[src/rtl/load_store_unit.sv]
// -----------------------------------------------------------------------------
// load_store_unit
//   Memory-stage load/store unit. It accepts one access per start pulse and
//   checks funct3 legality and alignment. A legal access is issued on a
//   word-wide req/ack memory port, and the request is held until mem_ack or a
//   timeout. The unit returns extended load data together with a one-cycle
//   done pulse and fault flags.
//
// Ports
//   clk, rst              clock, asynchronous active-high reset
//   start, is_store       one-cycle access request, 1 = store / 0 = load
//   funct3, addr          RV32I width code, byte address
//   store_data            rs2 value for stores
//   busy, done            access in progress, one-cycle completion pulse
//   load_data             extended load result (holds between loads)
//   misaligned, bus_err   fault flags, valid only while done is high
//   mem_req, mem_we       memory request / write enable
//   mem_addr, mem_wstrb   word-aligned address, byte strobes
//   mem_wdata             lane-replicated store data
//   mem_rdata, mem_ack    read word and one-cycle acknowledge
// -----------------------------------------------------------------------------
module load_store_unit #(
    parameter int TIMEOUT = 15
) (
    input  logic        clk,
    input  logic        rst,
    input  logic        start,
    input  logic        is_store,
    input  logic [2:0]  funct3,
    input  logic [31:0] addr,
    input  logic [31:0] store_data,
    output logic        busy,
    output logic        done,
    output logic [31:0] load_data,
    output logic        misaligned,
    output logic        bus_err,
    output logic        mem_req,
    output logic        mem_we,
    output logic [31:0] mem_addr,
    output logic [3:0]  mem_wstrb,
    output logic [31:0] mem_wdata,
    input  logic [31:0] mem_rdata,
    input  logic        mem_ack
);

    localparam int CNT_W = (TIMEOUT > 1) ? $clog2(TIMEOUT) : 1;

    typedef enum logic [1:0] {IDLE, ACCESS, RESP} state_t;

    state_t             state_q, state_d;
    logic [CNT_W-1:0]   cnt_q, cnt_d;
    logic               is_store_q, is_store_d;
    logic [2:0]         funct3_q, funct3_d;
    logic [1:0]         off_q, off_d;
    logic               busy_q, busy_d;
    logic               done_q, done_d;
    logic               mis_q, mis_d;
    logic               berr_q, berr_d;
    logic               mem_req_q, mem_req_d;
    logic               mem_we_q, mem_we_d;
    logic [31:0]        mem_addr_q, mem_addr_d;
    logic [3:0]         mem_wstrb_q, mem_wstrb_d;
    logic [31:0]        mem_wdata_q, mem_wdata_d;
    logic [31:0]        load_data_q, load_data_d;

    logic               accept;
    logic               illegal;
    logic               unaligned;

    function automatic logic [31:0] extract_load(input logic [2:0]  f3,
                                                 input logic [1:0]  off,
                                                 input logic [31:0] rdata);
        logic [7:0]  b;
        logic [15:0] h;
        case (off)
            2'd0:    b = rdata[7:0];
            2'd1:    b = rdata[15:8];
            2'd2:    b = rdata[23:16];
            default: b = rdata[31:24];
        endcase
        h = off[1] ? rdata[31:16] : rdata[15:0];
        case (f3)
            3'b000:  return {{24{b[7]}}, b};
            3'b100:  return {24'b0, b};
            3'b001:  return {{16{h[15]}}, h};
            3'b101:  return {16'b0, h};
            default: return rdata;
        endcase
    endfunction

    function automatic logic [3:0] store_strobe(input logic [2:0] f3,
                                                input logic [1:0] off);
        case (f3[1:0])
            2'b00:   return 4'b0001 << off;
            2'b01:   return off[1] ? 4'b1100 : 4'b0011;
            default: return 4'b1111;
        endcase
    endfunction

    function automatic logic [31:0] store_lanes(input logic [2:0]  f3,
                                                input logic [31:0] sd);
        case (f3[1:0])
            2'b00:   return {4{sd[7:0]}};
            2'b01:   return {2{sd[15:0]}};
            default: return sd;
        endcase
    endfunction

    // A start landing on the RESP->IDLE edge is accepted so back-to-back
    // accesses lose no cycle; a start during ACCESS is dropped.
    assign accept = start && (state_q != ACCESS);

    always_comb begin
        illegal = 1'b0;
        if (is_store) begin
            illegal = funct3[2] || (funct3[1:0] == 2'b11);
        end else begin
            illegal = (funct3 == 3'b011) || (funct3 == 3'b110) || (funct3 == 3'b111);
        end
        unaligned = ((funct3[1:0] == 2'b01) && addr[0]) ||
                    ((funct3[1:0] == 2'b10) && (addr[1:0] != 2'b00));
    end

    always_comb begin
        state_d     = state_q;
        cnt_d       = cnt_q;
        is_store_d  = is_store_q;
        funct3_d    = funct3_q;
        off_d       = off_q;
        done_d      = 1'b0;
        mis_d       = 1'b0;
        berr_d      = 1'b0;
        mem_req_d   = 1'b0;
        mem_we_d    = 1'b0;
        mem_addr_d  = mem_addr_q;
        mem_wstrb_d = mem_wstrb_q;
        mem_wdata_d = mem_wdata_q;
        load_data_d = load_data_q;

        case (state_q)
            ACCESS: begin
                // An ack in the last permitted cycle wins over the timeout.
                if (mem_ack) begin
                    state_d = RESP;
                    done_d  = 1'b1;
                    if (!is_store_q) begin
                        load_data_d = extract_load(funct3_q, off_q, mem_rdata);
                    end
                end else if (cnt_q == CNT_W'(TIMEOUT - 1)) begin
                    state_d = RESP;
                    done_d  = 1'b1;
                    berr_d  = 1'b1;
                end else begin
                    cnt_d     = cnt_q + CNT_W'(1);
                    mem_req_d = 1'b1;
                    mem_we_d  = mem_we_q;
                end
            end
            RESP:    state_d = IDLE;
            default: ;
        endcase

        if (accept) begin
            is_store_d = is_store;
            funct3_d   = funct3;
            off_d      = addr[1:0];
            if (illegal) begin
                state_d = RESP;
                done_d  = 1'b1;
                berr_d  = 1'b1;
            end else if (unaligned) begin
                state_d = RESP;
                done_d  = 1'b1;
                mis_d   = 1'b1;
            end else begin
                state_d     = ACCESS;
                cnt_d       = '0;
                mem_req_d   = 1'b1;
                mem_we_d    = is_store;
                mem_addr_d  = {addr[31:2], 2'b00};
                mem_wstrb_d = is_store ? store_strobe(funct3, addr[1:0]) : 4'b0000;
                mem_wdata_d = is_store ? store_lanes(funct3, store_data) : 32'b0;
            end
        end

        busy_d = (state_d != IDLE);
    end

    always_ff @(posedge clk or posedge rst) begin
        if (rst) begin
            state_q     <= IDLE;
            cnt_q       <= '0;
            is_store_q  <= 1'b0;
            funct3_q    <= 3'b0;
            off_q       <= 2'b0;
            busy_q      <= 1'b0;
            done_q      <= 1'b0;
            mis_q       <= 1'b0;
            berr_q      <= 1'b0;
            mem_req_q   <= 1'b0;
            mem_we_q    <= 1'b0;
            mem_addr_q  <= 32'b0;
            mem_wstrb_q <= 4'b0;
            mem_wdata_q <= 32'b0;
            load_data_q <= 32'b0;
        end else begin
            state_q     <= state_d;
            cnt_q       <= cnt_d;
            is_store_q  <= is_store_d;
            funct3_q    <= funct3_d;
            off_q       <= off_d;
            busy_q      <= busy_d;
            done_q      <= done_d;
            mis_q       <= mis_d;
            berr_q      <= berr_d;
            mem_req_q   <= mem_req_d;
            mem_we_q    <= mem_we_d;
            mem_addr_q  <= mem_addr_d;
            mem_wstrb_q <= mem_wstrb_d;
            mem_wdata_q <= mem_wdata_d;
            load_data_q <= load_data_d;
        end
    end

    assign busy       = busy_q;
    assign done       = done_q;
    assign misaligned = mis_q;
    assign bus_err    = berr_q;
    assign mem_req    = mem_req_q;
    assign mem_we     = mem_we_q;
    assign mem_addr   = mem_addr_q;
    assign mem_wstrb  = mem_wstrb_q;
    assign mem_wdata  = mem_wdata_q;
    assign load_data  = load_data_q;

endmodule
[config.mk]
export PLATFORM = asap7
export DESIGN_NAME = load_store_unit
export DESIGN_NICKNAME = d
export VERILOG_FILES = /design/src/rtl/load_store_unit.sv
export SDC_FILE = /design/constraint.sdc
export NUM_CORES = 1
export LEC_CHECK = 0
export BUFFER_PORTS_ARGS = -buffer_cell BUFx4_ASAP7_75t_R
export CAP_MARGIN = 20
export CORE_UTILIZATION = 53
export CORNER = BC
export CTS_CLUSTER_SIZE = 14
export DETAILED_ROUTE_END_ITERATION = 10
export PLACE_DENSITY_LB_ADDON = 0.05
export SLEW_MARGIN = 20
export SYNTH_ARGS = -nofsm -noshare
export SYNTH_HDL_FRONTEND = slang
export SYNTH_SLANG_ARGS = --single-unit
[constraint.sdc]
# times in ps, capacitances in fF
create_clock -name clk -period 300 [get_ports clk]
set_input_delay 30 -clock clk [delete_from_list [all_inputs] [get_ports clk]]
set_output_delay 30 -clock clk [all_outputs]
set_load 0.5 [all_outputs]
[asap7_excerpts/config.mk]
# Excerpt of asap7/config.mk
# A value set with ?= is a default, which the design's own settings replace.
export DONT_USE_CELLS          = *x1p*_ASAP7* *xp*_ASAP7*
export DONT_USE_CELLS          += SDF* ICG*
export MIN_ROUTING_LAYER       ?= M2
export MIN_CLK_ROUTING_LAYER   ?= M4
export MAX_ROUTING_LAYER       ?= M7
[asap7_excerpts/tech.lef]
# Excerpt of asap7/lef/asap7_tech_1x_201209.lef
LAYER M2
  TYPE ROUTING ;
  DIRECTION HORIZONTAL ;
  WIDTH 0.018 ;
  PITCH 0.045 0.036 ;
END M2
LAYER M3
  TYPE ROUTING ;
  DIRECTION VERTICAL ;
  PITCH 0.036 ;
  WIDTH 0.018 ;
END M3
LAYER M4
  TYPE ROUTING ;
  DIRECTION HORIZONTAL ;
  PITCH 0.048 ;
  WIDTH 0.024 ;
END M4
LAYER M5
  TYPE ROUTING ;
  DIRECTION VERTICAL ;
  PITCH 0.048 ;
  WIDTH 0.024 ;
END M5
LAYER M6
  TYPE ROUTING ;
  DIRECTION HORIZONTAL ;
  PITCH 0.064 ;
  WIDTH 0.032 ;
END M6
LAYER M7
  TYPE ROUTING ;
  DIRECTION VERTICAL ;
  PITCH 0.064 ;
  WIDTH 0.032 ;
  TYPE ROUTING ;
  DIRECTION VERTICAL ;
END M7
# Excerpt of asap7/lef/asap7sc7p5t_28_R_1x_220121a.lef
SITE asap7sc7p5t
  CLASS CORE ;
  SIZE 0.054 BY 0.270 ;
END asap7sc7p5t
[asap7_excerpts/setRC.tcl]
# Excerpt of asap7/setRC.tcl
# Resistance in kohm and capacitance in fF, per um of wire. Final timing uses extracted values instead.
set_layer_rc -layer M2 -resistance 4.62311E-02 -capacitance 1.84542E-01
set_layer_rc -layer M3 -resistance 3.63251E-02 -capacitance 1.53955E-01
set_layer_rc -layer M4 -resistance 2.03083E-02 -capacitance 1.89434E-01
set_layer_rc -layer M5 -resistance 1.93005E-02 -capacitance 1.71593E-01
set_layer_rc -layer M6 -resistance 1.18619E-02 -capacitance 1.76146E-01
set_layer_rc -layer M7 -resistance 1.25311E-02 -capacitance 1.47030E-01
set_wire_rc -signal -resistance 3.23151E-02 -capacitance 1.73323E-01
set_wire_rc -clock -resistance 5.13971E-02 -capacitance 1.44549E-01
[asap7_excerpts/cells.lib]
/* Excerpt of the cell library that the flow read, with its values unchanged. It holds, for a
   selection of cell families, the type with the most instances after synthesis of run 1. Some cells
   of the worst setup path after layout of run 1 are included. Some of that path's arcs have their
   delay table, with only the index points near the path's slews and loads. Units and nominal
   conditions, the same in each file, are given once. Everything else is left out. */
/* asap7/lib/NLDM/asap7sc7p5t_AO_RVT_FF_nldm_211120.lib.gz */
library (asap7sc7p5t_AO_RVT_FF_nldm_211120) {
  delay_model : table_lookup;
  capacitive_load_unit (1,ff);
  leakage_power_unit : "1pW";
  time_unit : "1ps";
  voltage_unit : "1V";
  nom_temperature : 0;
  nom_voltage : 0.77;
  operating_conditions (PVT_0P77V_0C) {
    process : 1;
    temperature : 0;
    voltage : 0.77;
  }
  cell (AO21x1_ASAP7_75t_R) {
    area : 0.08748;
    leakage_power () {
      value : 82.0151;
    }
    pin (Y) {
      direction : output;
      function : "(A1 * A2) + (B)";
    }
    pin (A1) {
      direction : input;
      capacitance : 0.620008;
      rise_capacitance : 0.620008;
      fall_capacitance : 0.611597;
    }
    pin (A2) {
      direction : input;
      capacitance : 0.634173;
      rise_capacitance : 0.634173;
      fall_capacitance : 0.634001;
    }
    pin (B) {
      direction : input;
      capacitance : 0.634463;
      rise_capacitance : 0.626818;
      fall_capacitance : 0.634463;
    }
  }
}
/* asap7/lib/NLDM/asap7sc7p5t_INVBUF_RVT_FF_nldm_220122.lib.gz */
library (asap7sc7p5t_INVBUF_RVT_FF_nldm_211120) {
  lu_table_template (delay_template_7x7_x1) {
    variable_1 : input_net_transition;
    variable_2 : total_output_net_capacitance;
  }
  cell (BUFx6f_ASAP7_75t_R) {
    area : 0.1458;
    pin (Y) {
      direction : output;
      function : "A";
      timing () {
        related_pin : "A";
        timing_sense : positive_unate;
        timing_type : combinational;
        cell_rise (delay_template_7x7_x1) {
          index_1 ("40, 80, 160");
          index_2 ("11.52, 23.04");
          values ( \
            "23.5191, 28.9429", \
            "28.2278, 33.6601", \
            "34.1025, 39.6278" \
          );
        }
      }
    }
    pin (A) {
      direction : input;
      capacitance : 1.33316;
      rise_capacitance : 1.33316;
      fall_capacitance : 1.32962;
    }
  }
  cell (INVx1_ASAP7_75t_R) {
    area : 0.04374;
    leakage_power () {
      value : 32.6162;
    }
    pin (Y) {
      direction : output;
      function : "!A";
      timing () {
        related_pin : "A";
        timing_sense : negative_unate;
        timing_type : combinational;
        cell_rise (delay_template_7x7_x1) {
          index_1 ("10, 20, 40");
          index_2 ("2.88, 5.76");
          values ( \
            "12.5882, 20.1878", \
            "16.0743, 23.6779", \
            "21.4407, 30.6086" \
          );
        }
      }
    }
    pin (A) {
      direction : input;
      capacitance : 0.683716;
      rise_capacitance : 0.683678;
      fall_capacitance : 0.683716;
    }
  }
}
/* asap7/lib/NLDM/asap7sc7p5t_OA_RVT_FF_nldm_211120.lib.gz */
library (asap7sc7p5t_OA_RVT_FF_nldm_211120) {
  cell (OA21x2_ASAP7_75t_R) {
    area : 0.10206;
    leakage_power () {
      value : 118.393;
    }
    pin (Y) {
      direction : output;
      function : "(A1 * B) + (A2 * B)";
    }
    pin (A1) {
      direction : input;
      capacitance : 0.618357;
      rise_capacitance : 0.61012;
      fall_capacitance : 0.618357;
    }
    pin (A2) {
      direction : input;
      capacitance : 0.64849;
      rise_capacitance : 0.64849;
      fall_capacitance : 0.648421;
    }
    pin (B) {
      direction : input;
      capacitance : 0.636321;
      rise_capacitance : 0.636321;
      fall_capacitance : 0.629252;
    }
  }
}
/* asap7/lib/NLDM/asap7sc7p5t_SIMPLE_RVT_FF_nldm_211120.lib.gz */
library (asap7sc7p5t_SIMPLE_RVT_FF_nldm_250407) {
  lu_table_template (delay_template_7x7) {
    variable_1 : input_net_transition;
    variable_2 : total_output_net_capacitance;
  }
  cell (AND3x1_ASAP7_75t_R) {
    area : 0.08748;
    pin (Y) {
      direction : output;
      function : "(A * B * C)";
      timing () {
        related_pin : "C";
        timing_sense : positive_unate;
        timing_type : combinational;
        cell_rise (delay_template_7x7) {
          index_1 ("10, 20, 40");
          index_2 ("0.72, 1.44, 2.88");
          values ( \
            "17.804, 20.4043, 24.8589", \
            "19.0026, 21.6116, 26.0782", \
            "20.7297, 23.4116, 27.9541" \
          );
        }
      }
    }
    pin (A) {
      direction : input;
      capacitance : 0.653322;
      rise_capacitance : 0.652422;
      fall_capacitance : 0.653322;
    }
    pin (B) {
      direction : input;
      capacitance : 0.612447;
      rise_capacitance : 0.612447;
      fall_capacitance : 0.601276;
    }
    pin (C) {
      direction : input;
      capacitance : 0.645417;
      rise_capacitance : 0.645417;
      fall_capacitance : 0.633478;
    }
  }
  cell (AND4x1_ASAP7_75t_R) {
    area : 0.10206;
    pin (Y) {
      direction : output;
      function : "(A * B * C * D)";
      timing () {
        related_pin : "C";
        timing_sense : positive_unate;
        timing_type : combinational;
        cell_rise (delay_template_7x7) {
          index_1 ("20, 40");
          index_2 ("11.52, 23.04, 46.08");
          values ( \
            "55.0666, 85.3881, 145.799", \
            "57.6613, 87.979, 148.364" \
          );
        }
      }
    }
    pin (A) {
      direction : input;
      capacitance : 0.65759;
      rise_capacitance : 0.656388;
      fall_capacitance : 0.65759;
    }
    pin (B) {
      direction : input;
      capacitance : 0.613859;
      rise_capacitance : 0.613859;
      fall_capacitance : 0.603316;
    }
    pin (C) {
      direction : input;
      capacitance : 0.612111;
      rise_capacitance : 0.612111;
      fall_capacitance : 0.600632;
    }
    pin (D) {
      direction : input;
      capacitance : 0.630056;
      rise_capacitance : 0.630056;
      fall_capacitance : 0.617848;
    }
  }
  cell (NAND2x1_ASAP7_75t_R) {
    area : 0.08748;
    cell_leakage_power : 73.0228;
    leakage_power () {
      value : 73.0228;
    }
    pin (Y) {
      direction : output;
      function : "(!A) + (!B)";
    }
    pin (A) {
      direction : input;
      capacitance : 1.07898;
      rise_capacitance : 1.07898;
      fall_capacitance : 1.04531;
    }
    pin (B) {
      direction : input;
      capacitance : 1.08055;
      rise_capacitance : 1.07894;
      fall_capacitance : 1.08055;
    }
  }
  cell (OR3x1_ASAP7_75t_R) {
    area : 0.08748;
    pin (Y) {
      direction : output;
      function : "(A) + (B) + (C)";
      timing () {
        related_pin : "C";
        timing_sense : positive_unate;
        timing_type : combinational;
        cell_rise (delay_template_7x7) {
          index_1 ("10, 20");
          index_2 ("0.72, 1.44");
          values ( \
            "12.4113, 14.5187", \
            "14.7393, 16.8763" \
          );
        }
      }
    }
    pin (A) {
      direction : input;
      capacitance : 0.653695;
      rise_capacitance : 0.653695;
      fall_capacitance : 0.652467;
    }
    pin (B) {
      direction : input;
      capacitance : 0.613187;
      rise_capacitance : 0.60146;
      fall_capacitance : 0.613187;
    }
    pin (C) {
      direction : input;
      capacitance : 0.646268;
      rise_capacitance : 0.633163;
      fall_capacitance : 0.646268;
    }
  }
}
/* asap7/lib/NLDM/asap7sc7p5t_SEQ_RVT_FF_nldm_220123.lib */
library (asap7sc7p5t_SEQ_RVT_FF_nldm_220123) {
  lu_table_template (delay_template_7x7) {
    variable_1 : input_net_transition;
    variable_2 : total_output_net_capacitance;
  }
  cell (DFFASRHQNx1_ASAP7_75t_R) {
    area : 0.37908;
    leakage_power () {
      value : 190.671;
    }
    pin (QN) {
      direction : output;
      function : "IQN";
      timing () {
        related_pin : "CLK";
        timing_sense : non_unate;
        timing_type : rising_edge;
        cell_fall (delay_template_7x7) {
          index_1 ("5, 10, 20");
          index_2 ("2.88, 5.76");
          values ( \
            "46.7566, 56.3899", \
            "48.2945, 57.9249", \
            "51.0991, 60.73" \
          );
        }
      }
    }
    pin (CLK) {
      direction : input;
      capacitance : 0.503152;
      rise_capacitance : 0.503152;
      fall_capacitance : 0.502958;
    }
    pin (D) {
      direction : input;
      capacitance : 0.623429;
      rise_capacitance : 0.623429;
      fall_capacitance : 0.620511;
    }
    pin (RESETN) {
      direction : input;
      capacitance : 0.802909;
      rise_capacitance : 0.802909;
      fall_capacitance : 0.800303;
    }
    pin (SETN) {
      direction : input;
      capacitance : 1.16446;
      rise_capacitance : 1.16211;
      fall_capacitance : 1.16446;
    }
    ff (IQN,IQNN) {
      clear : "!SETN";
      clocked_on : "CLK";
      next_state : "!D";
      preset : "!RESETN";
    }
  }
}
Yosys cells after proc, flatten, opt, wreduce, memory -nomap -nowiden
Cells that the tools add are included.
{"block": "totals", "latch_bits": 0, "reg_bits": 116, "elab_cells": 95, "mem_count": 0, "out_inout_bits": 106, "mem_bits_rw": 0, "romBits": 0}
{"block": "op_classes", "shifts": 1, "n_eq_ne": 15, "n_bitwise": 3, "muxes": 46, "multipliers": 0, "order_cmp": 0, "div": 0, "addsub": 1, "reduce_logical": 14}
{"cell": "32-bit one-hot mux with 4 select lines", "count": 1}
{"cell": "32-bit one-hot mux with 2 select lines", "count": 1}
{"cell": "32-bit 2-to-1 mux", "count": 1}
{"cell": "4-bit 2-to-1 mux", "count": 8}
{"cell": "1-bit 2-to-1 mux", "count": 26}
{"cell": "8-bit one-hot mux with 3 select lines", "count": 1}
{"cell": "16-bit 2-to-1 mux", "count": 1}
{"cell": "3-bit equality test (second input constant)", "count": 4}
{"cell": "2-bit 2-to-1 mux", "count": 5}
{"cell": "2-bit equality test (second input constant)", "count": 4}
{"cell": "4-bit one-hot mux with 2 select lines", "count": 1}
{"cell": "2-bit by 1-bit equality test with 1-bit output (second input constant)", "count": 3}
{"cell": "3-bit AND reduction", "count": 2}
{"cell": "4-bit by 1-bit adder with 4-bit output (second input constant)", "count": 1}
{"cell": "4-bit equality test (second input constant)", "count": 1}
{"cell": "2-bit logical NOT", "count": 2}
{"cell": "1-bit logical OR", "count": 4}
{"cell": "2-bit one-hot mux with 2 select lines", "count": 1}
{"cell": "2-bit nonzero test", "count": 2}
{"cell": "1-bit by 2-bit left shift with 4-bit output (first input constant)", "count": 1}
{"cell": "3-bit by 1-bit equality test with 1-bit output (second input constant)", "count": 1}
{"cell": "3-bit by 2-bit equality test with 1-bit output (second input constant)", "count": 1}
{"cell": "1-bit logical AND", "count": 3}
{"cell": "3-bit logical NOT", "count": 1}
{"cell": "2 further kinds", "count": 4}

Depth between registers and ports, before layout
Gate-level depths: netlist of run 1.
{"block": "depth", "word_depth": 7, "mapped_depth": 8, "depth_no_buf": 5}

Worst setup path before layout of run 1
OpenSTA, ideal clock, no wires.
{"block": "synth_path", "kind": "flip-flop to flip-flop", "startpoint": "reg state_q[0]", "endpoint": "reg mem_addr_q[10], in the netlist mem_addr[10]", "slack_ps": 90.8, "synth_period_minus_slack_ps": 209.2, "t_arrival_ps": 194.5, "n_path_buf": 2, "path_stages_with_launch": 8, "required_ps": 285.4, "path_cell_list": "DFFASRHQNx1 -> INVx1 -> AO21x1 -> OR4x2 -> BUFx12f -> BUFx12f -> NAND2x1 -> OA21x2"}
{"block": "synth_between", "elab_chain_cells": 3}
{"element": "start, declared", "line": "50", "rtl": "state_t state_q, state_d;"}
{"element": "start signal, assigned", "line": "207", "rtl": "state_q <= state_d;"}
{"element": "2-bit by 1-bit != test with 1-bit output", "line": "111", "rtl": "assign accept = start && (state_q != ACCESS);"}
{"element": "1-bit logical AND", "line": "111"}
{"element": "3-bit AND reduction (no line)"}
{"element": "end signal, assigned", "line": "218", "rtl": "mem_addr_q <= mem_addr_d;"}
{"element": "end, declared", "line": "61", "rtl": "logic [31:0] mem_addr_q, mem_addr_d;"}
No other way between the ends.
A chain may end at the register's enable or synchronous reset.

Worst setup path after layout of run 1
{"block": "layout_path", "startpoint": "reg state_q[0]", "endpoint": "reg load_data_q[17], in the netlist load_data[17]"}
{"block": "layout_between", "elab_chain_cells": 2}
{"element": "2-bit by 1-bit equality test with 1-bit output", "line": "140", "rtl": "case (state_q)"}
{"element": "3-bit AND reduction (no line)"}
{"element": "end signal, assigned", "line": "221", "rtl": "load_data_q <= load_data_d;"}
{"element": "end, declared", "line": "64", "rtl": "logic [31:0] load_data_q, load_data_d;"}
No other way between the ends.

Use of the excerpt's cells after synthesis of run 1
{"cell": "INVx1", "count": 122, "area_um2": 5.336}
{"cell": "DFFASRHQNx1", "count": 116, "area_um2": 43.973}
{"cell": "OA21x2", "count": 53, "area_um2": 5.409}
{"cell": "AO21x1", "count": 53, "area_um2": 4.636}
{"cell": "NAND2x1", "count": 48, "area_um2": 4.199}
{"cell": "AND3x1", "count": 26, "area_um2": 2.274}
{"cell": "OR3x1", "count": 24, "area_um2": 2.100}
{"cell": "BUFx6f", "count": 2, "area_um2": 0.292}
{"cell": "AND4x1", "count": 2, "area_um2": 0.204}
{"cell": "types not in the excerpt (29)", "count": 195, "area_um2": 21.258}
{"cell": "total", "count": 641, "area_um2": 89.682}

Cell delays on the worst setup path of the routed design of run 1
Extracted parasitics: loads include the wires, and delays are computed at the effective capacitance, not at the whole load.
{"block": "layout_launch", "kind": "flip-flop to flip-flop", "launch_clk_at_ps": 60.9}
{"cell": "DFFASRHQNx1", "arc": "CLK->QN", "edge_in_out": "rise->fall", "wire_delay_in_ps": 0.0, "input_transition_ps": 10.9, "fanout": 4, "load_fF": 3.86, "arc_delay_ps": 51.7, "t_out_ps": 112.6}
{"cell": "INVx1", "arc": "A->Y", "edge_in_out": "fall->rise", "wire_delay_in_ps": 0.3, "input_transition_ps": 32.8, "fanout": 5, "load_fF": 4.16, "arc_delay_ps": 23.2, "t_out_ps": 136.1}
{"cell": "AND4x1", "arc": "C->Y", "edge_in_out": "rise->rise", "wire_delay_in_ps": 0.4, "input_transition_ps": 32.4, "fanout": 21, "load_fF": 21.00, "arc_delay_ps": 78.5, "t_out_ps": 215.0}
{"cell": "BUFx6f", "arc": "A->Y", "edge_in_out": "rise->rise", "wire_delay_in_ps": 6.6, "input_transition_ps": 138.3, "fanout": 13, "load_fF": 12.90, "arc_delay_ps": 31.8, "t_out_ps": 253.4}
{"cell": "AND3x1", "arc": "C->Y", "edge_in_out": "rise->rise", "wire_delay_in_ps": 1.9, "input_transition_ps": 21.2, "fanout": 1, "load_fF": 0.95, "arc_delay_ps": 19.9, "t_out_ps": 275.2}
{"cell": "OR3x1", "arc": "C->Y", "edge_in_out": "rise->rise", "wire_delay_in_ps": 0.1, "input_transition_ps": 11.6, "fanout": 1, "load_fF": 0.85, "arc_delay_ps": 13.1, "t_out_ps": 288.5}
{"block": "layout_capture", "t_arrival_ps": 288.6, "required_ps": 345.7, "slack_ps": 57.2}

==> implementation parameters, run 1 <==
Parameter                              Value

Status
  Outcome ... complete, but fails checks
  Violations in the final reports ... hold timing

Clock tree
  Buffers inserted during post-CTS setup optimization ... 0
  Clock Root Buffer ... BUFx4_ASAP7_75t_R
  CTS tree ... built
  Buffers from clock root to sink, at most ... 2
  Clock slew at the register clock pins of the worst setup and hold paths ... 12 ps
  Resized Gates After CTS ... 0
  Clock latency on the worst-skew pair ... 61 ps
  Clock sinks ... 116
  Inserted Clock Buffers ... 17
  H-tree Lvls ... 4

Timing
  Worst-margin pin slew ... 164 ps
  Clock skew after layout ... 3.48 ps
  Final hold slack ... -0.558 ps
  Highest Clock Rate ... 4120 MHz
  Tmin final ... 243 ps
  Share of the clock period used by the worst path after layout ... 0.809
  Final Setup Violations ... 0
  Final hold viol count ... 1
  Setup total negative slack ... 0 ps
  Relative max-transition margin ... 0.487
  Final Slew Violations ... 0
  Unrepaired setup endpoints after global routing ... false
  Worst Setup Slack, final ... 57.2 ps

Worst setup path
  Arrival time of data at the critical path endpoint ... 289 ps
  Type of the worst setup path ... reg -> reg
  Largest fanout on the critical path ... 21
  Type of element capturing the critical path ... flip-flop
  Reg2reg path depth ... 5
  Kind of start point of the critical path ... flip-flop
  Data required time at the worst endpoint ... 346 ps

Power
  VDD IR max ... 0.00586 V
  Lkg Pwr ... 67.1 nW
  Power per unit of standard cell area ... 21100 nW/um2
  Total power draw ... 2.70 mW

Route
  Remaining DRCs ... 0
  Final wirelength ... 2160 um
  ANT nets after route ... 0
  Iteration count of the initial detailed-routing pass ... 4
  Iter 0 DRT Violations ... 151
  Via count ... 7409
  Via count normalized by instance count ... 6.41
  Detailed-route wire length per cell ... 1.87 um

Finish
  Leading cell type in the layout, fill and taps excluded ... BUFx4_ASAP7_75t_R
  Commonest cells after routing, fill and taps aside ... 208 x BUFx4_ASAP7_75t_R, 121 x INVx1_ASAP7_75t_R, 116 x DFFASRHQNx1_ASAP7_75t_R, 116 x TIEHIx1_ASAP7_75t_R, 94 x BUFx2_ASAP7_75t_R
  Nets ... 1152
  Fraction of layout instances using a drive strength above 1 ... 0.437
  Area Growth Syn to Fin ... 42.9%
  Antenna diode count ... 0

Global routing
  Overall routing resource usage ... 0.119
  Number of global-route vias before repair ... 7114
  Wire length of the first global-routing pass ... 3480 um
  Gr ovfl total ... 0
  Maximum number of pins on one net before global-route repair ... 62

Synthesis
  Synth warnings ... 1
  #FFs+latches synth ... 116
  Library cells used by synthesis ... 38
  Top FF cell, synth ... DFFASRHQNx1_ASAP7_75t_R
  Count of mapped cells out of synthesis ... 641
  Fraction of synthesis flops using an asynchronous set or reset pin ... 1.00
  Synth Area per Inst ... 0.140 um2
  Post-Synthesis Cell Area ... 89.7 um2
  Cell taking the most area after synthesis ... DFFASRHQNx1_ASAP7_75t_R
  Yosys top cell area share ... 0.490
  Largest cells by area after synthesis ... DFFASRHQNx1_ASAP7_75t_R 49%, OA21x2_ASAP7_75t_R 6.0%, INVx1_ASAP7_75t_R 6.0%
  Sequential area share after synthesis ... 0.490

Floorplanning
  Height of the die ... 15.0 um
  Top Ports ... 210
  Effective utilization at floorplan ... 0.545
  Area of the placeable core ... 164 um2
  Floorplan die width ... 15.0 um
  Die Area ... 225 um2
  Count of standard-cell rows ... 47

Placed design
  Placer's final routability congestion estimate ... 0.611
  Port bufs ... 207
  Post-detail-place hpwl ... 1590 um
  Post-Place Worst Slack ... 54.3 ps

Worst hold path
  Hold WC Path Type ... in -> async

Job
  Max_cap viols ... 0
==> per-stage QoR <==
step / hold WS (ps) / util / area (um2) / cells
after floorplan: 28.9 / - / 94.8 / 757
after global placement: 38.5 / 0.705 / 116 / 1029
after detailed placement: 38.6 / 0.705 / 116 / 1029
after CTS: 0.224 / 0.778 / 128 / 1152
after global routing: 0.000298 / 0.779 / 128 / 1155
final: -0.558 / 0.779 / 128 / 1155
==> cell families (layout without fill, tap and decap cells) <==
family / count (synthesis) / after routing / share of synthesized area
compound gates: 186 / 186 / 0.232
xor+xnor: 2 / 2 / 0.00358
buf+inv: 166 / 470 / 0.106
flops: 116 / 116 / 0.490
other cells: 2 / 118 / 0.000975
simple gates: 169 / 169 / 0.166
==> flip-flops by register name, indices dropped and copies added (netlist names) <==
signal      count
load_data      32
mem_wdata      32
mem_addr       30
cnt_q           4
mem_wstrb       4
funct3_q        3
off_q           2
state_q         2
bus_err         1
busy            1
done            1
is_store_q      1
mem_req         1
mem_we          1
misaligned      1
==> critical path, stage by stage (launching register included) <==
cell	delay [ps]
DFFASRHQNx1_ASAP7_75t_R	52
INVx1_ASAP7_75t_R	23
AND4x1_ASAP7_75t_R	79
BUFx6f_ASAP7_75t_R	32
AND3x1_ASAP7_75t_R	20
OR3x1_ASAP7_75t_R	13
==> path summary, 6_finish.rpt <==
kind                               start             to  slack (ps)
max                           state_q[0]  load_data[17]          57
min                                  rst    mem_addr[8]        -0.6
max reg2reg                   state_q[0]  load_data[17]          57
min reg2reg                load_data[13]  load_data[13]          39
max in group asynchronous            rst     state_q[0]         201
min in group clk           mem_rdata[15]  load_data[15]           2
==> routing by layer <==
metal,global-route usage,share of wire,wire (um),vias up
M1,-,-,-,2786
M2,0.262,0.34,735,3913
M3,0.235,0.49,1050,595
M4,0.0491,0.13,282,115
M5,0.0402,0.043,94,0
M6,0,0,0,0
M7,0,0,0,-
==> power by group <==
group / leakage [nW] / internal [mW] / switching, mW / total [mW]
sequential: 13.4 / 0.822 / 0.147 / 0.969
clock: 4.74 / 0.407 / 0.279 / 0.686
combinational: 48.9 / 0.653 / 0.389 / 1.04
total: 67.1 / 1.88 / 0.816 / 2.70
==> cell usage after synthesis, types with 4 or more instances <==
cell type	count
BUFx12f_ASAP7_75t_R	4
OR3x1_ASAP7_75t_R	24
BUFx2_ASAP7_75t_R	31
AOI22x1_ASAP7_75t_R	15
INVx1_ASAP7_75t_R	122
NAND2x1_ASAP7_75t_R	48
AND2x2_ASAP7_75t_R	41
OA21x2_ASAP7_75t_R	53
DFFASRHQNx1_ASAP7_75t_R	116
NOR2x1_ASAP7_75t_R	21
AO22x2_ASAP7_75t_R	4
AO21x1_ASAP7_75t_R	53
BUFx3_ASAP7_75t_R	4
AND3x1_ASAP7_75t_R	26
AOI21x1_ASAP7_75t_R	8
AO22x1_ASAP7_75t_R	36
==> layout make-up <==
cell class,instances,area (um2)
flip-flops and latches,116,44.0
multi-input cells,357,36.1
repair buffers,314,29.3
well taps,94,2.74
fillers,810,36.3
clock buffers,20,4.07
clock inverters,12,1.31
inverters,124,5.47
tie cells,118,5.16
==> timing repair <==
item / in CTS / in global routing
hold endpoints to repair: 59 / 3
hold buffers: 91 / 3
setup endpoints to repair: 0 / 0
Power figures use the tool's default switching activity.
==> run 2: changes to the inputs <==
--- a/config.mk
+++ b/config.mk
@@ -5,9 +5,10 @@
 export SDC_FILE = /design/constraint.sdc
 export NUM_CORES = 1
 export LEC_CHECK = 0
+export ABC_AREA = 1
 export BUFFER_PORTS_ARGS = -buffer_cell BUFx4_ASAP7_75t_R
 export CAP_MARGIN = 20
-export CORE_UTILIZATION = 53
+export CORE_UTILIZATION = 49
 export CORNER = BC
 export CTS_CLUSTER_SIZE = 14
 export DETAILED_ROUTE_END_ITERATION = 10
==> constraint.sdc (replaced) <==
# times in ps, capacitances in fF
create_clock -name clk -period 210 [get_ports clk]
set_input_delay 21 -clock clk [delete_from_list [all_inputs] [get_ports clk]]
set_output_delay 21 -clock clk [all_outputs]
set_load 0.5 [all_outputs]
==> run 2 against run 1 <==
Against the previous run: critical path type unchanged; largest cell class is now multi-input gates; critical path depth increased by 3; non-clock buffer count increased by 101; combinational power increased by 75%; power increased by 53%; the run now ends clean; area after synthesis increased by 15%.
==> implementation parameters, run 2 <==
Parameter                              Value

Synthesis
  Largest cells by area after synthesis ... DFFASRHQNx1_ASAP7_75t_R 42%, OAI21x1_ASAP7_75t_R 11%, NOR2x1_ASAP7_75t_R 7.4% (was DFFASRHQNx1_ASAP7_75t_R 49%, OA21x2_ASAP7_75t_R 6.0%, INVx1_ASAP7_75t_R 6.0%)
  Post-Synthesis Cell Area ... 104 um2 (was 89.7 um2)
  Leading cell type by number of instances after synthesis ... INVx1_ASAP7_75t_R (unchanged)
  Cell taking the most area after synthesis ... DFFASRHQNx1_ASAP7_75t_R (unchanged)
  Synth warnings ... 1 (unchanged)
  Library cells used by synthesis ... 28 (was 38)
  Synth Area per Inst ... 0.133 um2 (was 0.140 um2)
  Yosys top cell area share ... 0.425 (was 0.490)
  Fraction of synthesis flops using an asynchronous set or reset pin ... 1.00 (unchanged)
  Top FF cell, synth ... DFFASRHQNx1_ASAP7_75t_R (unchanged)
  #FFs+latches synth ... 116 (unchanged)
  Sequential area share after synthesis ... 0.425 (was 0.490)
  Count of mapped cells out of synthesis ... 777 (was 641)
  Most common library cells after synthesis ... 141 x INVx1_ASAP7_75t_R, 116 x DFFASRHQNx1_ASAP7_75t_R, 94 x OAI21x1_ASAP7_75t_R (was 122 x INVx1_ASAP7_75t_R, 116 x DFFASRHQNx1_ASAP7_75t_R, 53 x AO21x1_ASAP7_75t_R, 53 x OA21x2_ASAP7_75t_R, 48 x NAND2x1_ASAP7_75t_R)

Timing
  Final hold viol count ... 0 (was 1)
  Share of the clock period used by the worst path after layout ... 0.929 (was 0.809)
  Worst Setup Slack, final ... 14.8 ps (was 57.2 ps)
  Tmin final ... 195 ps (was 243 ps)
  Clock skew after layout ... 3.94 ps (was 3.48 ps)
  Final hold slack ... 0.913 ps (was -0.558 ps)
  Final Slew Violations ... 0 (unchanged)
  Relative max-transition margin ... 0.612 (was 0.487)
  Worst-margin pin slew ... 124 ps (was 164 ps)
  Unrepaired setup endpoints after global routing ... false (unchanged)
  Setup total negative slack ... 0 ps (unchanged)
  Final Setup Violations ... 0 (unchanged)
  Highest Clock Rate ... 5120 MHz (was 4120 MHz)

Worst setup path
  Kind of start point of the critical path ... flip-flop (unchanged)
  Type of the worst setup path ... reg -> reg (unchanged)
  Critical Path, Cell by Cell ... BUFx6f > BUFx3 > NAND2x1 > OAI21x1 > AOI22x1 > BUFx2 > AOI22x1 > BUFx2 (was INVx1 > AND4x1 > BUFx6f > AND3x1 > OR3x1)
  Largest fanout on the critical path ... 20 (was 21)
  Type of element capturing the critical path ... flip-flop (unchanged)
  Data required time at the worst endpoint ... 266 ps (was 346 ps)
  Reg2reg path depth ... 8 (was 5)
  Largest stage delay on the critical path ... 50 ps (was 79 ps)
  End of the worst register-to-register path ... load_data[5] (was load_data[17])
  Highest-delay cell along the critical path ... DFFASRHQNx1_ASAP7_75t_R (was AND4x1_ASAP7_75t_R)
  Arrival time of data at the critical path endpoint ... 251 ps (was 289 ps)
  Flop2flop setup slack ... 15 ps (was 57 ps)
  Launch instance of the worst register-to-register path ... off_q[1] (was state_q[0])

Floorplanning
  Effective utilization at floorplan ... 0.500 (was 0.545)
  Height of the die ... 16.5 um (was 15.0 um)
  Die Area ... 273 um2 (was 225 um2)
  Floorplan die width ... 16.5 um (was 15.0 um)
  Top Ports ... 210 (unchanged)
  Area of the placeable core ... 207 um2 (was 164 um2)
  Count of standard-cell rows ... 53 (was 47)

Route
  Length of routed wiring on M2 ... 913 um (was 735 um)
  Iter 0 DRT Violations ... 178 (was 151)
  Remaining DRCs ... 0 (unchanged)
  Iteration count of the initial detailed-routing pass ... 4 (unchanged)
  ANT nets after route ... 0 (unchanged)
  Via count normalized by instance count ... 6.17 (was 6.41)
  Final wirelength ... 2480 um (was 2160 um)
  M3 WL ... 1230 um (was 1050 um)
  Via count ... 8635 (was 7409)
  Detailed-route wire length per cell ... 1.77 um (was 1.87 um)
  Length of routed M4 wiring ... 223 um (was 282 um)
  Max Used Layer ... M5 (unchanged)

Clock tree
  Resized Gates After CTS ... 0 (unchanged)
  Clock slew at the register clock pins of the worst setup and hold paths ... 11 ps (was 12 ps)
  Inserted Clock Buffers ... 17 (unchanged)
  Clock sinks ... 116 (unchanged)
  H-tree Lvls ... 4 (unchanged)
  Buffers from clock root to sink, at most ... 2 (unchanged)
  Buffers inserted during post-CTS setup optimization ... 0 (unchanged)
  Clock latency on the worst-skew pair ... 62 ps (was 61 ps)
  Clock Root Buffer ... BUFx4_ASAP7_75t_R (unchanged)
  CTS tree ... built (unchanged)

Finish
  Antenna diode count ... 0 (unchanged)
  Leading cell type in the layout, fill and taps excluded ... BUFx4_ASAP7_75t_R (unchanged)
  Area Growth Syn to Fin ... 46.1% (was 42.9%)
  Commonest cells after routing, fill and taps aside ... 208 x BUFx4_ASAP7_75t_R, 180 x BUFx2_ASAP7_75t_R, 140 x INVx1_ASAP7_75t_R (was 208 x BUFx4_ASAP7_75t_R, 121 x INVx1_ASAP7_75t_R, 116 x DFFASRHQNx1_ASAP7_75t_R, 116 x TIEHIx1_ASAP7_75t_R, 94 x BUFx2_ASAP7_75t_R)
  Layout Utilization ... 0.730 (was 0.779)
  Nets ... 1385 (was 1152)
  Fraction of layout instances using a drive strength above 1 ... 0.405 (was 0.437)
  Number of filler cells placed in the layout ... 1133 (was 810)

Global routing
  Gr ovfl total ... 0 (unchanged)
  Wire length of the first global-routing pass ... 4030 um (was 3480 um)
  Number of global-route vias before repair ... 8177 (was 7114)
  Maximum number of pins on one net before global-route repair ... 68 (was 62)
  Overall routing resource usage ... 0.113 (was 0.119)

Placed design
  Port bufs ... 207 (unchanged)
  Post-detail-place hpwl ... 1710 um (was 1590 um)
  Placer's final routability congestion estimate ... 0.556 (was 0.611)
  Post-Place Worst Slack ... 21.0 ps (was 54.3 ps)

Power
  Power per unit of standard cell area ... 27300 nW/um2 (was 21100 nW/um2)
  VDD IR max ... 0.00782 V (was 0.00586 V)
  Lkg Pwr ... 79.9 nW (was 67.1 nW)
  Total power draw ... 4.13 mW (was 2.70 mW)

Status
  Outcome ... finished clean (was complete, but fails checks)

Job
  Max_cap viols ... 0 (unchanged)

Worst hold path
  Origin of the worst min-delay path ... store_data[17]
  Destination of the worst hold path ... mem_wdata[17]
  Hold WC Path Type ... in -> reg (was in -> async)
  Hold Path Cell Cnt ... 5
[run 2: changes by cell type after synthesis, sizes merged, moves of 23 or more]
cell	change
OA21	-28
NOR3	+31
OAI21	+92
NAND2	+24
AO22	-32
OR3	-24
AOI21	+32
NOR2	+67
INV	+23
[run 2: worst max path at each step]
stage | cells past startpoint | startpoint | to
floorplan | 7 | state_q[0] | mem_wdata[24]
global placement | 9 | funct3[0] | mem_addr[16]
detailed placement | 9 | funct3[0] | mem_addr[13]
CTS | 8 | off_q[1] | load_data[5]
global route | 8 | off_q[1] | load_data[5]
finish | 8 | off_q[1] | load_data[5]
[run 2: report_power, final]
part / internal (mW) / switching, mW
Clock: 0.623 / 0.380
Combinational: 0.971 / 0.851
Sequential: 1.17 / 0.136
[run 2: timing repair]
| item | 4_1_cts | 5_1_grt |
|---|---|---|
| hold endpoints to repair | 121 | 1 |
| endpoints found under the setup margin | 0 | 0 |
| hold buffers | 179 | 1 |
[run 2: kinds of logic after synthesis]
kind of cell / Yosys count / synth area share
compound gates: 222 / 0.246
xor+xnor: 1 / 0.00155
buf+inv: 193 / 0.0975
flops: 116 / 0.425
other cells: 2 / 0.000845
simple gates: 243 / 0.230
[run 2: layer usage]
layer,GRT usage,up-vias
M7,0,-
M2,0.249,4668
M6,0,0
M5,0.0380,0
M3,0.226,498
M4,0.0403,136
M1,-,3333
[run 2: area by class of cell]
type	count	area, um2	share of cell area
clock buffers	23	4.53	0.0300
clock inverters	9	0.773	0.00511
inverters	147	6.60	0.0437
multi-input cells	466	49.4	0.326
flip-flops and latches	116	44.0	0.291
well taps	106	3.09	0.0204
tie cells	118	5.16	0.0341
repair buffers	415	37.7	0.250
[run 2: critical path: cells and delay by family (launching register included)]
| kind | cells | cell delay, ps |
|---|---|---|
| flops | 1 | 50 |
| compound gates | 3 | 29 |
| buf+inv | 4 | 84 |
| simple gates | 1 | 20 |
[run 2: through the flow]
stage | area (um2) | instances
floorplan | 109 | 893
detailed placement | 133 | 1188
finish | 151 | 1400
CTS | 151 | 1399
global route | 151 | 1400
global placement | 133 | 1188
==> run 3: changes to the inputs <==
--- a/config.mk
+++ b/config.mk
@@ -12,6 +12,7 @@
 export CORNER = BC
 export CTS_CLUSTER_SIZE = 14
 export DETAILED_ROUTE_END_ITERATION = 10
+export GPL_TIMING_DRIVEN = 0
 export PLACE_DENSITY_LB_ADDON = 0.05
 export SLEW_MARGIN = 20
 export SYNTH_ARGS = -nofsm -noshare
==> run 3 against run 2 <==
Against the previous run: wire length increased by 5.5%; combinational power about the same; fmax decreased by 2.7%; sequential share of layout area decreased by 0.28 points; power decreased by 1.1%; via count increased by 0.85%; register-to-register slack got worse by 5 ps; global-route usage increased by 0.51 points; worst setup slack got worse by 5.3 ps; worst hold slack improved by 0.23 ps.
==> implementation parameters, run 3 (synthesized netlist as in run 2, its figures left out) <==
Parameter                              Value

Placed design
  Placer's final routability congestion estimate ... 0.569 (was 0.556)
  Port bufs ... 206 (was 207)
  Post-Place Worst Slack ... -9.39 ps (was 21.0 ps)
  Post-detail-place hpwl ... 1900 um (was 1710 um)

Status
  Outcome ... finished clean (unchanged)

Power
  Internal power ... 2.65 mW (was 2.76 mW)
  Net switching power ... 1.43 mW (was 1.37 mW)
  Switching share of power ... 0.351 (was 0.331)
  Logic gate share of total power ... 0.447 (was 0.442)
  Lkg Pwr ... 79.7 nW (was 79.9 nW)
  Share of total power in sequential cells ... 0.318 (was 0.316)
  Proportion of power drawn by the clock network ... 0.234 (was 0.243)
  VDD IR max ... 0.00896 V (was 0.00782 V)
  Power per unit of standard cell area ... 26700 nW/um2 (was 27300 nW/um2)

Route
  Via count normalized by instance count ... 6.12 (was 6.17)
  Detailed-route wire length per cell ... 1.84 um (was 1.77 um)
  Via count ... 8708 (was 8635)
  Remaining DRCs ... 0 (unchanged)
  Iteration count of the initial detailed-routing pass ... 2 (was 4)
  Iter 0 DRT Violations ... 140 (was 178)
  Final wirelength ... 2620 um (was 2480 um)
  ANT nets after route ... 0 (unchanged)

Global routing
  Overall routing resource usage ... 0.118 (was 0.113)
  Gr ovfl total ... 0 (unchanged)
  Maximum number of pins on one net before global-route repair ... 46 (was 68)
  Wire length of the first global-routing pass ... 4170 um (was 4030 um)
  Number of global-route vias before repair ... 8348 (was 8177)

Worst setup path
  Reg2reg path depth ... 6 (was 8)
  Largest fanout on the critical path ... 8 (was 20)
  Type of the worst setup path ... reg -> reg (unchanged)
  Arrival time of data at the critical path endpoint ... 253 ps (was 251 ps)
  Data required time at the worst endpoint ... 263 ps (was 266 ps)
  Kind of start point of the critical path ... flip-flop (unchanged)
  Type of element capturing the critical path ... flip-flop (unchanged)

Floorplanning
  Effective utilization at floorplan ... 0.500 (unchanged)
  Height of the die ... 16.5 um (unchanged)
  Area of the placeable core ... 207 um2 (unchanged)
  Floorplan die width ... 16.5 um (unchanged)
  Top Ports ... 210 (unchanged)
  Die Area ... 273 um2 (unchanged)
  Count of standard-cell rows ... 53 (unchanged)

Clock tree
  CTS tree ... built (unchanged)
  Clock latency on the worst-skew pair ... 62 ps (about the same)
  Clock slew at the register clock pins of the worst setup and hold paths ... 12 ps (was 11 ps)
  H-tree Lvls ... 4 (unchanged)
  Clock Root Buffer ... BUFx4_ASAP7_75t_R (unchanged)
  Buffers from clock root to sink, at most ... 2 (unchanged)
  Clock sinks ... 116 (unchanged)
  Inserted Clock Buffers ... 17 (unchanged)

Timing
  Relative max-transition margin ... 0.743 (was 0.612)
  Tmin final ... 200 ps (was 195 ps)
  Unrepaired setup endpoints after global routing ... false (unchanged)
  Highest Clock Rate ... 4990 MHz (was 5120 MHz)
  Worst Setup Slack, final ... 9.52 ps (was 14.8 ps)
  Final hold viol count ... 0 (unchanged)
  Clock skew after layout ... 3.69 ps (was 3.94 ps)
  Final Setup Violations ... 0 (unchanged)
  Final Slew Violations ... 0 (unchanged)
  Worst-margin pin slew ... 82.1 ps (was 124 ps)
  Share of the clock period used by the worst path after layout ... 0.955 (was 0.929)

Finish
  Area Growth Syn to Fin ... 47.5% (was 46.1%)
  Fraction of layout instances using a drive strength above 1 ... 0.415 (was 0.405)
  Number of filler cells placed in the layout ... 1118 (was 1133)
  Antenna diode count ... 0 (unchanged)
  Commonest cells after routing, fill and taps aside ... 216 x BUFx2_ASAP7_75t_R, 207 x BUFx4_ASAP7_75t_R, 140 x INVx1_ASAP7_75t_R (was 208 x BUFx4_ASAP7_75t_R, 180 x BUFx2_ASAP7_75t_R, 140 x INVx1_ASAP7_75t_R)
  Leading cell type in the layout, fill and taps excluded ... BUFx2_ASAP7_75t_R (was BUFx4_ASAP7_75t_R)
  Layout Utilization ... 0.737 (was 0.730)
  Nets ... 1408 (was 1385)

Worst hold path
  Hold WC Path Type ... in -> async (was in -> reg)

Job
  Max_cap viols ... 0 (unchanged)
[run 3: power groups by stage]
| stage | clock (mW) | combinational [mW] | sequential, mW |
|---|---|---|---|
| final | 0.957 | 1.83 | 1.30 |
| after detailed placement | 0 | 1.73 | 1.32 |
| after CTS | 0.962 | 1.83 | 1.30 |
| after global routing | 0.991 | 1.91 | 1.31 |
| after floorplan | 0 | 1.07 | 1.30 |
| after global placement | 0 | 1.71 | 1.32 |
[run 3: worst max-delay path, cell delays in order, from the launching register on]
cell and delay [ps]:
DFFASRHQNx1_ASAP7_75t_R 56, NAND2x1_ASAP7_75t_R 25, NOR2x1_ASAP7_75t_R 24, NAND2x1_ASAP7_75t_R 18
NAND2x1_ASAP7_75t_R 13, NAND2x1_ASAP7_75t_R 37, AOI21x1_ASAP7_75t_R 16
[run 3: cell type report]
cell class / count / area [um2] / area share
plain buffers: 45 / 3.51 / 0.0230
clock buffers: 18 / 3.54 / 0.0232
clock inverters: 14 / 2.27 / 0.0149
inverters: 147 / 6.60 / 0.0432
multi-input cells: 466 / 49.4 / 0.323
flip-flops and latches: 116 / 44.0 / 0.288
well taps: 106 / 3.09 / 0.0202
tie cells: 118 / 5.16 / 0.0338
repair buffers: 393 / 35.2 / 0.230
[run 3: final timing paths]
kind                                      from             to  slack [ps]
worst min register to register      is_store_q     is_store_q          38
max in group asynchronous                  rst   mem_wdata[9]         136
min in group clk                store_data[23]  mem_wdata[23]           2
worst min-delay path                       rst  load_data[24]           1
worst max register to register     funct3_q[0]  load_data[13]          10
worst max-delay path               funct3_q[0]  load_data[13]          10
[run 3: metrics by stage]
stage	setup TNS [ps]	std cells	cell area (um2)	hold slack (ps)	total power [mW]
2_1_floorplan	0	893	109	22.8	2.37
4_1_cts	0	1422	153	0.223	4.09
6_report	0	1423	153	1.14	4.08
5_1_grt	0	1423	153	0.134	4.22
3_3_place_gp	-220	1205	133	37.6	3.03
3_5_place_dp	-263	1207	133	37.9	3.04
[run 3: repair_timing]
action                                  CTS  global route
hold buffers                            181             2
hold endpoints to repair                133             2
gates resized for setup                   5             0
endpoints found under the setup margin   44             1
pin swaps                                 1             0
setup buffers                             2             0
[run 3: metal layers]
| layer | wire, um | track usage | part of all wire |
|---|---|---|---|
| M6 | 0 | 0 | 0 |
| M3 | 1320 | 0.240 | 0.50 |
| M5 | 109 | 0.0382 | 0.042 |
| M2 | 932 | 0.255 | 0.36 |
| M7 | 0 | 0 | 0 |
| M4 | 257 | 0.0438 | 0.098 |
